$ cat src/rtl/fifo_arb_pkg.sv
// Shared types and helpers for the FIFO port arbiters.
// Holds the burst FSM state type and a round-robin pick function.
package fifo_arb_pkg;

   localparam int DEF_FIFO_WIDTH = 8;
   localparam int DEF_FIFO_DEPTH = 8;
   localparam int MAX_REQ        = 16;

   typedef enum logic {IDLE, LOCK} arb_state_e;

   // Rotate so rr_ptr sits at bit 0, take the lowest set bit, rotate back.
   function automatic logic [MAX_REQ-1:0] rr_pick(input logic [MAX_REQ-1:0] req,
                                                  input logic [3:0]         ptr,
                                                  input int                 n);
      logic [MAX_REQ-1:0] rot;
      logic [MAX_REQ-1:0] pick;
      logic [3:0]         idx;
      bit                 found;
      rot   = '0;
      pick  = '0;
      found = 1'b0;
      for (int i = 0; i < MAX_REQ; i++) begin
         if (i < n) begin
            idx    = 4'((int'(ptr) + i) % n);
            rot[i] = req[idx];
         end
      end
      for (int i = 0; i < MAX_REQ; i++) begin
         if (!found && (i < n) && rot[i]) begin
            idx       = 4'((int'(ptr) + i) % n);
            pick[idx] = 1'b1;
            found     = 1'b1;
         end
      end
      return pick;
   endfunction

endpackage

$ cat src/rtl/fifo_wr_arbiter_if.sv
// Producer-side bundle of the FIFO write arbiter: requests, data, backpressure
// and the resulting grant / FIFO write signals.
interface fifo_wr_arbiter_if #(
   parameter int NUM_REQ    = 4,
   parameter int FIFO_WIDTH = fifo_arb_pkg::DEF_FIFO_WIDTH
);
   logic [NUM_REQ-1:0]            req;
   logic [NUM_REQ*FIFO_WIDTH-1:0] req_data;
   logic                          full;
   logic [NUM_REQ-1:0]            gnt;
   logic                          wr_en;
   logic [FIFO_WIDTH-1:0]         data_in;
   logic [$clog2(NUM_REQ)-1:0]    owner;

   modport master (
      output req, req_data, full,
      input  gnt, wr_en, data_in, owner
   );

   modport slave (
      input  req, req_data, full,
      output gnt, wr_en, data_in, owner
   );
endinterface

$ cat src/rtl/rr_prio_enc.sv
// Masked round-robin priority encoder: one-hot pick of the first request at or
// above rr_ptr, wrapping to the lowest request when none lie above it.
module rr_prio_enc #(
   parameter int N     = 4,
   parameter int PTR_W = $clog2(N)
) (
   input  logic [N-1:0]     req,
   input  logic [PTR_W-1:0] rr_ptr,
   output logic [N-1:0]     gnt,
   output logic             valid
);
   localparam logic [N-1:0] ONE = N'(1);

   logic [N-1:0] mask;
   logic [N-1:0] masked;

   generate
      for (genvar gi = 0; gi < N; gi++) begin : g_mask
         assign mask[gi] = (PTR_W'(gi) >= rr_ptr);
      end
   endgenerate

   assign masked = req & mask;
   // x & -x isolates the lowest set bit.
   assign gnt    = (|masked) ? (masked & (~masked + ONE)) : (req & (~req + ONE));
   assign valid  = |req;

endmodule

$ cat src/rtl/fifo_wr_arbiter.sv
// Round-robin arbiter sharing one FIFO write port among NUM_REQ producers.
// Define FIFO_WR_ARB_BURST_EN to let a grant hold for up to BURST_LEN beats.
module fifo_wr_arbiter
   import fifo_arb_pkg::*;
#(
   parameter int NUM_REQ    = 4,
   parameter int FIFO_WIDTH = DEF_FIFO_WIDTH,
   parameter int BURST_LEN  = 4
) (
   input logic              clk,
   input logic              rst,
   fifo_wr_arbiter_if.slave bus
);
   localparam int PTR_W = $clog2(NUM_REQ);

   generate
      if (NUM_REQ < 2 || NUM_REQ > MAX_REQ || BURST_LEN < 1 || BURST_LEN > 16) begin : g_bad_param
         $error("fifo_wr_arbiter: NUM_REQ must be 2..16 and BURST_LEN 1..16");
      end
   endgenerate

   logic [PTR_W-1:0]      rr_ptr_reg, rr_ptr_next;
   logic [PTR_W-1:0]      owner_reg, owner_next;
   logic [NUM_REQ-1:0]    rr_gnt;
   logic                  rr_valid;
   logic [NUM_REQ-1:0]    gnt_core;
   logic [NUM_REQ-1:0]    gnt_out;
   logic [PTR_W-1:0]      gnt_idx;
   logic                  accept;
   logic [FIFO_WIDTH-1:0] slice_sel [NUM_REQ];
   logic [FIFO_WIDTH-1:0] data_mux;

   rr_prio_enc #(.N(NUM_REQ), .PTR_W(PTR_W)) u_enc (
      .req    (bus.req),
      .rr_ptr (rr_ptr_reg),
      .gnt    (rr_gnt),
      .valid  (rr_valid)
   );

`ifdef FIFO_WR_ARB_BURST_EN
   localparam int BEAT_W = $clog2(BURST_LEN + 1);

   arb_state_e        state_reg, state_next;
   logic [BEAT_W-1:0] beat_cnt_reg, beat_cnt_next;
   logic              lock_hold;

   // A lock whose owner has dropped req falls back to normal arbitration.
   assign lock_hold = (state_reg == LOCK) && bus.req[owner_reg];

   always_comb begin
      gnt_core = '0;
      if (!bus.full) begin
         if (lock_hold) begin
            gnt_core[owner_reg] = 1'b1;
         end else if (rr_valid) begin
            gnt_core = rr_gnt;
         end
      end
   end
`else
   always_comb begin
      gnt_core = '0;
      if (!bus.full && rr_valid) begin
         gnt_core = rr_gnt;
      end
   end
`endif

   assign accept = |gnt_core;

   always_comb begin
      gnt_idx = '0;
      for (int i = 0; i < NUM_REQ; i++) begin
         if (gnt_core[i]) gnt_idx = PTR_W'(i);
      end
   end

   always_comb begin
      rr_ptr_next = rr_ptr_reg;
      owner_next  = owner_reg;
      if (accept) begin
         rr_ptr_next = (gnt_idx == PTR_W'(NUM_REQ - 1)) ? '0 : gnt_idx + PTR_W'(1);
         owner_next  = gnt_idx;
      end
   end

`ifdef FIFO_WR_ARB_BURST_EN
   always_comb begin
      state_next    = state_reg;
      beat_cnt_next = beat_cnt_reg;
      if (accept) begin
         if (lock_hold) begin
            if (beat_cnt_reg == BEAT_W'(BURST_LEN - 1)) begin
               state_next    = IDLE;
               beat_cnt_next = '0;
            end else begin
               beat_cnt_next = beat_cnt_reg + BEAT_W'(1);
            end
         end else if (BURST_LEN > 1) begin
            state_next    = LOCK;
            beat_cnt_next = BEAT_W'(1);
         end else begin
            state_next    = IDLE;
            beat_cnt_next = '0;
         end
      end
   end

   always_ff @(posedge clk or posedge rst) begin
      if (rst) begin
         state_reg    <= IDLE;
         beat_cnt_reg <= '0;
      end else begin
         state_reg    <= state_next;
         beat_cnt_reg <= beat_cnt_next;
      end
   end
`endif

   always_ff @(posedge clk or posedge rst) begin
      if (rst) begin
         rr_ptr_reg <= '0;
         owner_reg  <= '0;
      end else begin
         rr_ptr_reg <= rr_ptr_next;
         owner_reg  <= owner_next;
      end
   end

   // Outputs are forced low for the whole reset pulse, not just after an edge.
   assign gnt_out = rst ? '0 : gnt_core;

   generate
      for (genvar gi = 0; gi < NUM_REQ; gi++) begin : g_slice
         assign slice_sel[gi] = bus.req_data[gi*FIFO_WIDTH +: FIFO_WIDTH] & {FIFO_WIDTH{gnt_out[gi]}};
      end
   endgenerate

   always_comb begin
      data_mux = '0;
      for (int i = 0; i < NUM_REQ; i++) begin
         data_mux = data_mux | slice_sel[i];
      end
   end

   assign bus.gnt     = gnt_out;
   assign bus.wr_en   = |gnt_out;
   assign bus.data_in = data_mux;
   assign bus.owner   = owner_reg;

endmodule
$ cat src/flat_wrapper.sv
// flat-port wrapper written by rule: the top's interface ports become plain ports
module fifo_wr_arbiter_flat import fifo_arb_pkg::*;
#(
   parameter int NUM_REQ    = 4,
   parameter int FIFO_WIDTH = DEF_FIFO_WIDTH,
   parameter int BURST_LEN  = 4
)
  (clk, rst, bus_req, bus_req_data, bus_full, bus_gnt, bus_wr_en, bus_data_in, bus_owner);
  fifo_wr_arbiter_if #(.NUM_REQ(NUM_REQ), .FIFO_WIDTH(FIFO_WIDTH)) bus_i ();
  input logic clk;
  input logic rst;
  input wire logic [$bits(bus_i.req)-1:0] bus_req;
  input wire logic [$bits(bus_i.req_data)-1:0] bus_req_data;
  input wire logic [$bits(bus_i.full)-1:0] bus_full;
  output wire logic [$bits(bus_i.gnt)-1:0] bus_gnt;
  output wire logic [$bits(bus_i.wr_en)-1:0] bus_wr_en;
  output wire logic [$bits(bus_i.data_in)-1:0] bus_data_in;
  output wire logic [$bits(bus_i.owner)-1:0] bus_owner;
  assign bus_i.req = bus_req;
  assign bus_i.req_data = bus_req_data;
  assign bus_i.full = bus_full;
  assign bus_gnt = bus_i.gnt;
  assign bus_wr_en = bus_i.wr_en;
  assign bus_data_in = bus_i.data_in;
  assign bus_owner = bus_i.owner;
  fifo_wr_arbiter #(.NUM_REQ(NUM_REQ), .FIFO_WIDTH(FIFO_WIDTH), .BURST_LEN(BURST_LEN)) u_core (.clk(clk), .rst(rst), .bus(bus_i));
endmodule
$ cat config.mk
export PLATFORM = asap7
export DESIGN_NAME = fifo_wr_arbiter_flat
export DESIGN_NICKNAME = d
export VERILOG_FILES = /design/src/rtl/fifo_arb_pkg.sv /design/src/rtl/fifo_wr_arbiter_if.sv /design/src/rtl/rr_prio_enc.sv /design/src/rtl/fifo_wr_arbiter.sv /design/src/flat_wrapper.sv
export SDC_FILE = /design/constraint.sdc
export NUM_CORES = 1
export LEC_CHECK = 0
export BUFFER_PORTS_ARGS = -buffer_cell BUFx2_ASAP7_75t_R
export CORE_MARGIN = 1
export CORE_UTILIZATION = 44
export CORNER = TC
export DETAILED_ROUTE_END_ITERATION = 8
export HOLD_SLACK_MARGIN = 15.0
export PLACE_DENSITY = 0.81
export SLEW_MARGIN = 0
export SYNTH_ARGS = -nofsm -noshare
export SYNTH_HDL_FRONTEND = slang
export SYNTH_HIERARCHICAL = 1
export SYNTH_MINIMUM_KEEP_SIZE = 0
export SYNTH_SLANG_ARGS = --single-unit
$ cat constraint.sdc
# times in ps, capacitances in fF
create_clock -name clk -period 395 [get_ports clk]
set_clock_uncertainty 20 [all_clocks]
set_input_delay 79 -clock clk [delete_from_list [all_inputs] [get_ports clk]]
set_output_delay 79 -clock clk [all_outputs]
set_load 0.5 [all_outputs]
==> impl_metrics.yaml, run 1 <==
routing:
  viasPerCell: 6.679
  wl_m4_um: 38
  drc: 0
  m2_length_um: 114
  wl_per_cell_um: 1.824
  first_pass_iters: 4
  wl_um: 341
  dr_wl_m3_um: 161
  drtAntennaViolNets: 0
  vias: 1249
  initialDrtViolationCount: 42
sta:
  period_minus_slack_ps: 393.2
  worstMarginPinSlew_ps: 63.29
  worst_hold_slack_ps: 28.46
  setup_viol: 0
  final_max_slew_viol_count: 0
  maxSlewHeadroom_pct: 80.22
  fmax_mhz: 2543
  period_share_pct: 99.55
  finalHoldViolations: 0
  rsz0062_at_grt: "true"
worst_setup_path:
  cp_max_fo: 6
  r2r_start: "u_core/rr_ptr_reg[1]$_DFFE_PP0P_"
  worst-setup-path-type: "register to output pin"
  critPathRequiredTime_ps: 296
  regToRegSetupSlack_ps: 103
  crit_path_start_kind: "register"
  r2r_end: "u_core/rr_ptr_reg[0]$_DFFE_PP0P_"
  r2r_cells: 8
  cp.arrival_ps: 294
  critical_path.endpoint_type: "output pin"
layout:
  design_area_um2: 16.52
  multi_input_area_um2: 7.407
  mostFrequentLayoutCells: "48 x BUFx2, 20 x BUFx3, 8 x AND4x2, 8 x AO221x2"
  seqCellArea_um2: 1.516
  nFillCells: 116
  layout_commonest_cell: "BUFx2"
  drive_gt1_share_pct: 69.93
  utilization_pct: 74.05
  n_antenna_cell: 0
  area_growth_pct: 56.92
  nets: 194
global_routing:
  grt_pass1_vias: 1157
  grtUsagem3_pct: 15.32
  use_m4_pct: 3.602
  track_usage_pct: 8.214
  grt_max_degree: 20
  grt_pass1_wl_um: 518
  grt-busiest-layer: "M2"
  grt_remaining_overflow: 0
  m2_usage_pct: 17.11
clock_network:
  clk_path_buf_depth: 2
  cts_buffers: 3
  htreeDepth: 1
  clock_sinks: 4
  cts-root-buf: "BUFx2"
  clkLatencyLatePin_ps: 35
  cts_tree: "built"
  clkSlewWorstSetupHoldPaths_ps: 9
power:
  ir_drop_mv: 2.923
  leakagePower_nw: 14.35
  power_per_cell_area_mw_per_mm2: 9267
yosys:
  yosys_warnings: 34
  synth.distinct_cells: 25
  avgSynthCellArea_um2: 0.1210
  synth-seq-cells: 4
  synth_area_um2: 10.53
  yosysSeqAreaShare_pct: 14.40
  netlist_instances: 87
job:
  cap_viol_max_count: 0
die:
  rows: 17
  initial_utilization_pct: 47.19
  die_h_um: 6.891
  die_x_um: 6.891
  die_area_um2: 47.49
  core_um2: 22.31
  num_io_pins: 54
placed_design:
  io_buffer_count: 53
  routabilityCongestion: 0.5138
  dpl_cell_area_um2: 15.31
  dp_hpwl_um: 254.3
outcome:
  status: "finished clean"
hold_path:
  min_path_type: "input pin to asynchronous set/reset pin"
## through the flow
step | cells | setup WS [ps] | power [mW] | setup TNS (ps)
2_1_floorplan | 90 | 29.27 | 0.1001 | 0
3_3_place_gp | 176 | -1.352 | 0.1193 | -3.851
3_5_place_dp | 176 | -3.449 | 0.1209 | -20.57
4_1_cts | 183 | -2.023 | 0.1405 | -10.87
5_1_grt | 187 | -5.062 | 0.1594 | -13.13
6_report | 187 | 1.795 | 0.1531 | 0
## routing by layer
layer | vias to the layer above | part of all wire (%)
M1 | 478 | -
M2 | 642 | 33
M3 | 105 | 47
M4 | 24 | 11
M5 | 0 | 7.3
M6 | 0 | 0
M7 | - | 0
## report_power, final
| group | total [mW] | internal, mW | switching [mW] |
|---|---|---|---|
| combinational | 0.115 | 0.0636 | 0.0512 |
| clock | 0.0124 | 0.00762 | 0.00482 |
| sequential | 0.0258 | 0.0215 | 0.00435 |
| total | 0.153 | 0.0927 | 0.0604 |
## logic make-up (layout without fill, tap and decap cells)
family                 Yosys count  after routing  share of synthesized area, %
other                            1              4                        0.4155
AND/OR/NAND/NOR                 21             22                         21.19
flip-flops                       4              4                         14.40
AO/OA/AOI/OAI                   38             39                         46.68
buffers and inverters           23             84                         17.31
## worst max path at each step
stage                                          start        endpoint  cells after the start
floorplan                                 bus_req[2]  bus_data_in[3]                      8
global placement                          bus_req[2]  bus_data_in[7]                      8
detailed placement                        bus_req[2]  bus_data_in[2]                      8
CTS                 u_core/rr_ptr_reg[1]$_DFFE_PP0P_  bus_data_in[2]                      7
global route        u_core/rr_ptr_reg[1]$_DFFE_PP0P_       bus_wr_en                      8
finish              u_core/rr_ptr_reg[1]$_DFFE_PP0P_       bus_wr_en                      8
## final cells by class
cell class / count / area share, %
clock buffers: 3 / 1.324
inverters: 12 / 3.619
multi-input cells: 61 / 44.84
flip-flops and latches: 4 / 9.179
well taps: 34 / 6.002
tie cells: 4 / 1.059
repair buffers: 69 / 33.98
## cell usage after synthesis
library cell  count  area share, %
OR4x1             1           0.97
AOI21x1           2            2.2
AO21x1            2            1.7
BUFx3             5            4.2
AO32x1            2            2.2
INVx2             3            1.7
AO22x1            8             10
OA21x2            3            2.9
DFFASRHQNx1       4             14
OAI22x1           4            5.5
INVx1             9            3.7
OR3x1             1           0.83
AO221x2           8             12
NOR2x1            1           0.83
OA211x2           5            5.5
BUFx4f            2            2.2
TIEHIx1           1           0.42
NAND2x1           1           0.83
BUFx6f            4            5.5
AND2x2            2            1.7
AND4x2            7            7.8
OAI21x1           4            4.4
NOR2x2            1            1.4
AND4x1            6            5.8
OR4x2             1            1.1
## repair_timing
item,4_1_cts,5_1_grt
pin swaps,3,17
endpoints found under the setup margin,9,9
hold endpoints to repair,0,0
setup buffers,3,3
hold buffers,0,0
gates cloned,1,1
gates resized for setup,3,11
## critical path, cell delays in order (launching register included)
cell	delay, ps
DFFASRHQNx1	63
INVx2	26
BUFx6f	23
OAI22x1	9
AO32x1	36
BUFx3	24
OR4x1	38
AND4x1	20
BUFx2	19
No activity file was read; power rests on OpenSTA's default activity.
==> run 2: changes to the inputs <==
- RECOVER_POWER: unset -> 25
==> run 2 against run 1 <==
Net effect:
- total power is 0.11% lower
- hold slack improved by 7.9 ps
- maximum frequency about the same
- cell count unchanged
- non-clock buffer count unchanged
- critical path depth unchanged
- utilization decreased by 0.13 points
- sequential power barely moved
- combinational power about the same
- first-iteration DRC count increased by 9.5%
- clock power about the same
- setup slack better by 0.18 ps
- largest power group unchanged
==> impl_metrics.yaml, run 2 (synthesis results as in run 1) <==
power:
  ir_drop_mv: 2.923
  power_per_cell_area_mw_per_mm2: 9273
  total_power_mw: 0.1529
  leakagePower_nw: 14.29
die:
  rows: 17
  num_io_pins: 54
  initial_utilization_pct: 47.19
  die_area_um2: 47.49
  die_h_um: 6.891
  die_x_um: 6.891
  core_um2: 22.31
placed_design:
  routabilityCongestion: 0.5138
  placedCellCount: 176
  dp_hpwl_um: 254.3
  io_buffer_count: 53
  preCtsSetupSlack_ps: -3.449
  dpl_cell_area_um2: 15.31
routing:
  initialDrtViolationCount: 46
  wl_um: 340
  first_pass_iters: 4
  drtAntennaViolNets: 0
  wl_per_cell_um: 1.818
  drc: 0
  vias: 1250
  viasPerCell: 6.684
clock_network:
  clock_sinks: 4
  clkSlewWorstSetupHoldPaths_ps: 9
  clkLatencyLatePin_ps: 35
  clk_path_buf_depth: 2
  cts_tree: "built"
  cts_buffers: 3
  hold_buffers: 0
  htreeDepth: 1
  cts-root-buf: "BUFx2"
worst_setup_path:
  regToRegSetupSlack_ps: 103
  worst-setup-path-type: "register to output pin"
  crit_path_start_kind: "register"
  r2r_cells: 8
  cp_max_fo: 6
  r2r_end: "u_core/rr_ptr_reg[0]$_DFFE_PP0P_"
  cp.arrival_ps: 294
  critical_path.endpoint_type: "output pin"
  r2r_start: "u_core/rr_ptr_reg[1]$_DFFE_PP0P_"
  critPathRequiredTime_ps: 296
global_routing:
  grt_max_degree: 20
  grt_remaining_overflow: 0
  grt_pass1_wl_um: 518
  grt_pass1_vias: 1157
  track_usage_pct: 8.214
sta:
  period_minus_slack_ps: 393.0
  worst_hold_slack_ps: 36.32
  fin_ws_ps: 1.970
  setup_viol: 0
  worstMarginPinSlew_ps: 63.33
  rsz0062_at_grt: "true"
  fmax_mhz: 2544
  maxSlewHeadroom_pct: 80.21
  finalHoldViolations: 0
  fin_tns_setup_ps: 0
  period_share_pct: 99.50
  final_max_slew_viol_count: 0
layout:
  utilization_pct: 73.92
  nets: 194
  instances_no_fill: 187
  area_growth_pct: 56.64
  n_antenna_cell: 0
  design_area_um2: 16.49
  mostFrequentLayoutCells: "49 x BUFx2, 19 x BUFx3, 8 x INVx1, 8 x AND4x2, 8 x AO221x2"
  layout_commonest_cell: "BUFx2"
  drive_gt1_share_pct: 69.28
job:
  cap_viol_max_count: 0
hold_path:
  min_path_type: "input pin to asynchronous set/reset pin"
outcome:
  status: "finished clean"
==> run 2: layout make-up <==
class / instances / area (µm²)
repair buffers: 69 / 5.599
fillers: 115 / 5.817
well taps: 34 / 0.9914
flip-flops and latches: 4 / 1.516
multi-input cells: 61 / 7.407
clock buffers: 3 / 0.2187
inverters: 12 / 0.5832
tie cells: 4 / 0.1750
==> run 2: metal layers <==
layer / up-vias / wire length, µm / track usage [%]
M4: 24 / 41 / 3.602
M2: 643 / 112 / 17.11
M7: - / 0 / 0
M6: 0 / 0 / 0
M5: 0 / 25 / 4.378
M3: 105 / 161 / 15.32
M1: 478 / - / -
==> run 2: timing repair <==
item | CTS | global route
setup endpoints to repair | 9 | 9
cloned | 1 | 1
pin swaps | 3 | 17
setup buffers | 3 | 3
resized for setup | 3 | 11
==> run 2: critical path: stages (launching register included) <==
cell	delay (ps)
DFFASRHQNx1	63
INVx2	26
BUFx6f	23
OAI22x1	9
AO32x1	36
BUFx3	24
OR4x1	38
AND4x1	20
BUFx2	19
==> run 2: worst max-delay path by stage <==
stage | from | end
after floorplan | bus_req[2] | bus_data_in[3]
after global placement | bus_req[2] | bus_data_in[7]
after detailed placement | bus_req[2] | bus_data_in[2]
after CTS | u_core/rr_ptr_reg[1]$_DFFE_PP0P_ | bus_data_in[2]
after global routing | u_core/rr_ptr_reg[1]$_DFFE_PP0P_ | bus_wr_en
final | u_core/rr_ptr_reg[1]$_DFFE_PP0P_ | bus_wr_en
==> run 2: where the power goes <==
part,leakage [nW],internal (mW),switching [mW]
registers,0.714,0.0215,0.00435
clock network,0.205,0.00762,0.00482
logic,13.4,0.0635,0.0511
==> run 3: changes to the inputs <==
- CORE_UTILIZATION: 44 -> 45
- CTS_BUF_LIST: unset -> BUFx8_ASAP7_75t_R
- CTS_CLUSTER_DIAMETER: unset -> 10
- PLACE_DENSITY: 0.81 -> 0.82
- SETUP_SLACK_MARGIN: unset -> 20.0
==> run 3 against run 2 <==
Net effect:
- maximum frequency decreased by 1.5%
- register-to-register slack barely moved
- the run now ends with setup timing unresolved
- critical path type unchanged
- cell count increased by 1.6%
- wire length shrank 0.88%
- die area decreased by 1.6%
==> impl_metrics.yaml, run 3 (synthesis results as in run 1) <==
sta:
  maxSlewHeadroom_pct: 80.05
  fin_tns_setup_ps: -19.25
  fin_ws_ps: -3.874
  rsz0062_at_grt: "true"
  finalHoldViolations: 0
  setup_viol: 7
  worstMarginPinSlew_ps: 63.85
  fmax_mhz: 2507
  period_minus_slack_ps: 398.9
  period_share_pct: 101.0
  final_max_slew_viol_count: 0
hold_path:
  min_path_type: "register to register"
outcome:
  violations: "setup timing"
  status: "finished, violations left"
layout:
  layout_commonest_cell: "BUFx2"
  area_growth_pct: 62.60
  n_antenna_cell: 0
  mostFrequentLayoutCells: "45 x BUFx2, 22 x BUFx3, 8 x AND4x2, 8 x AO221x2, 7 x AO22x1"
  nets: 197
  drive_gt1_share_pct: 71.15
power:
  ir_drop_mv: 4.767
  total_power_mw: 0.1749
  leakagePower_nw: 15.26
  power_per_cell_area_mw_per_mm2: 10220
die:
  rows: 17
  die_h_um: 6.836
  core_um2: 22.06
  initial_utilization_pct: 47.72
  die_area_um2: 46.73
  num_io_pins: 54
  die_x_um: 6.836
placed_design:
  io_buffer_count: 53
  routabilityCongestion: 0.4894
  dp_hpwl_um: 246.2
clock_network:
  clk_path_buf_depth: 2
  cts_tree: "built"
  clkLatencyLatePin_ps: 40
  htreeDepth: 1
  clkSlewWorstSetupHoldPaths_ps: 9
  cts_buffers: 3
  clock_sinks: 4
  cts-root-buf: "BUFx8"
routing:
  viasPerCell: 6.468
  drc: 0
  dr_wl_m3_um: 148
  wl_per_cell_um: 1.774
  wl_um: 337
  wl_m4_um: 57
  first_pass_iters: 3
  drtAntennaViolNets: 0
  m2_length_um: 112
  initialDrtViolationCount: 46
  vias: 1229
  highest_layer: "M5"
global_routing:
  grt_pass1_wl_um: 509
  grt_max_degree: 20
  grt_pass1_vias: 1164
  track_usage_pct: 8.699
  grt_remaining_overflow: 0
worst_setup_path:
  critical_path.endpoint_type: "output pin"
  worst-setup-path-type: "register to output pin"
  critPathRequiredTime_ps: 296
  regToRegSetupSlack_ps: 103
  crit_path_start_kind: "register"
  cp_max_fo: 7
  cp.arrival_ps: 300
job:
  cap_viol_max_count: 0
## run 3: cell count changes in the layout (fill, tap and decap cells not counted), sizes merged
cell,change
OA21,+1
BUF,+2
## run 3: report_power, final
| group | internal, mW | leakage, nW | switching, mW |
|---|---|---|---|
| clock | 0.0255 | 0.716 | 0.00529 |
| sequential | 0.0215 | 0.714 | 0.00466 |
| combinational | 0.0658 | 13.8 | 0.0521 |
## run 3: final timing paths
check	start	endpoint	depth (start not counted)
min in group asynchronous	rst	u_core/rr_ptr_reg[0]$_DFFE_PP0P_	3
hold / removal	u_core/bus.owner[1]$_DFFE_PP0P_	u_core/bus.owner[1]$_DFFE_PP0P_	1
hold reg to reg	u_core/bus.owner[1]$_DFFE_PP0P_	u_core/bus.owner[1]$_DFFE_PP0P_	1
setup / recovery	u_core/rr_ptr_reg[1]$_DFFE_PP0P_	bus_data_in[2]	7
max in group asynchronous	rst	u_core/rr_ptr_reg[1]$_DFFE_PP0P_	3
setup reg to reg	u_core/rr_ptr_reg[1]$_DFFE_PP0P_	u_core/bus.owner[0]$_DFFE_PP0P_	8
## run 3: final cells by class
| class | count | area [µm²] |
|---|---|---|
| Clock buffer | 3 | 0.5249 |
| Fill cell | 98 | 4.943 |
| Inverter | 12 | 0.6124 |
| Multi-Input combinational cell | 62 | 7.509 |
| Sequential cell | 4 | 1.516 |
| Tap cell | 34 | 0.9914 |
| Tie cell | 4 | 0.1750 |
| Timing Repair Buffer | 71 | 5.788 |
## run 3: metal layers
metal	vias to the layer above	track usage (%)
M7	-	0
M6	0	0
M5	0	1.561
M4	21	4.862
M3	102	16.53
M2	620	19.57
M1	486	-
## run 3: timing repair
item / CTS / global route
pin swaps: 18 / 9
resized for setup: 11 / 5
setup buffers: 4 / 3
hold buffers: 0 / 0
setup endpoints to repair: 12 / 9
gates cloned: 2 / 1
## run 3: through the flow
step                      instances  setup slack, ps  area [µm²]  hold slack [ps]  util (%)
after global routing            190           -7.844       17.12            41.27     77.59
after detailed placement        177           -4.367       15.40            37.69     69.80
final                           190           -3.874       17.12            37.66     77.59
after floorplan                  90            29.27       10.66            34.99         -
after CTS                       186           -1.145       16.65            37.75     75.48
after global placement          177           -2.035       15.40            36.85     69.80
## run 3: critical path, stage by stage (launching register included)
cell and delay [ps]:
DFFASRHQNx1 62, INVx2 23, AO21x1 28, AO32x2 44, AO22x1 30, AND4x2 17, AO221x2 35, BUFx3 18
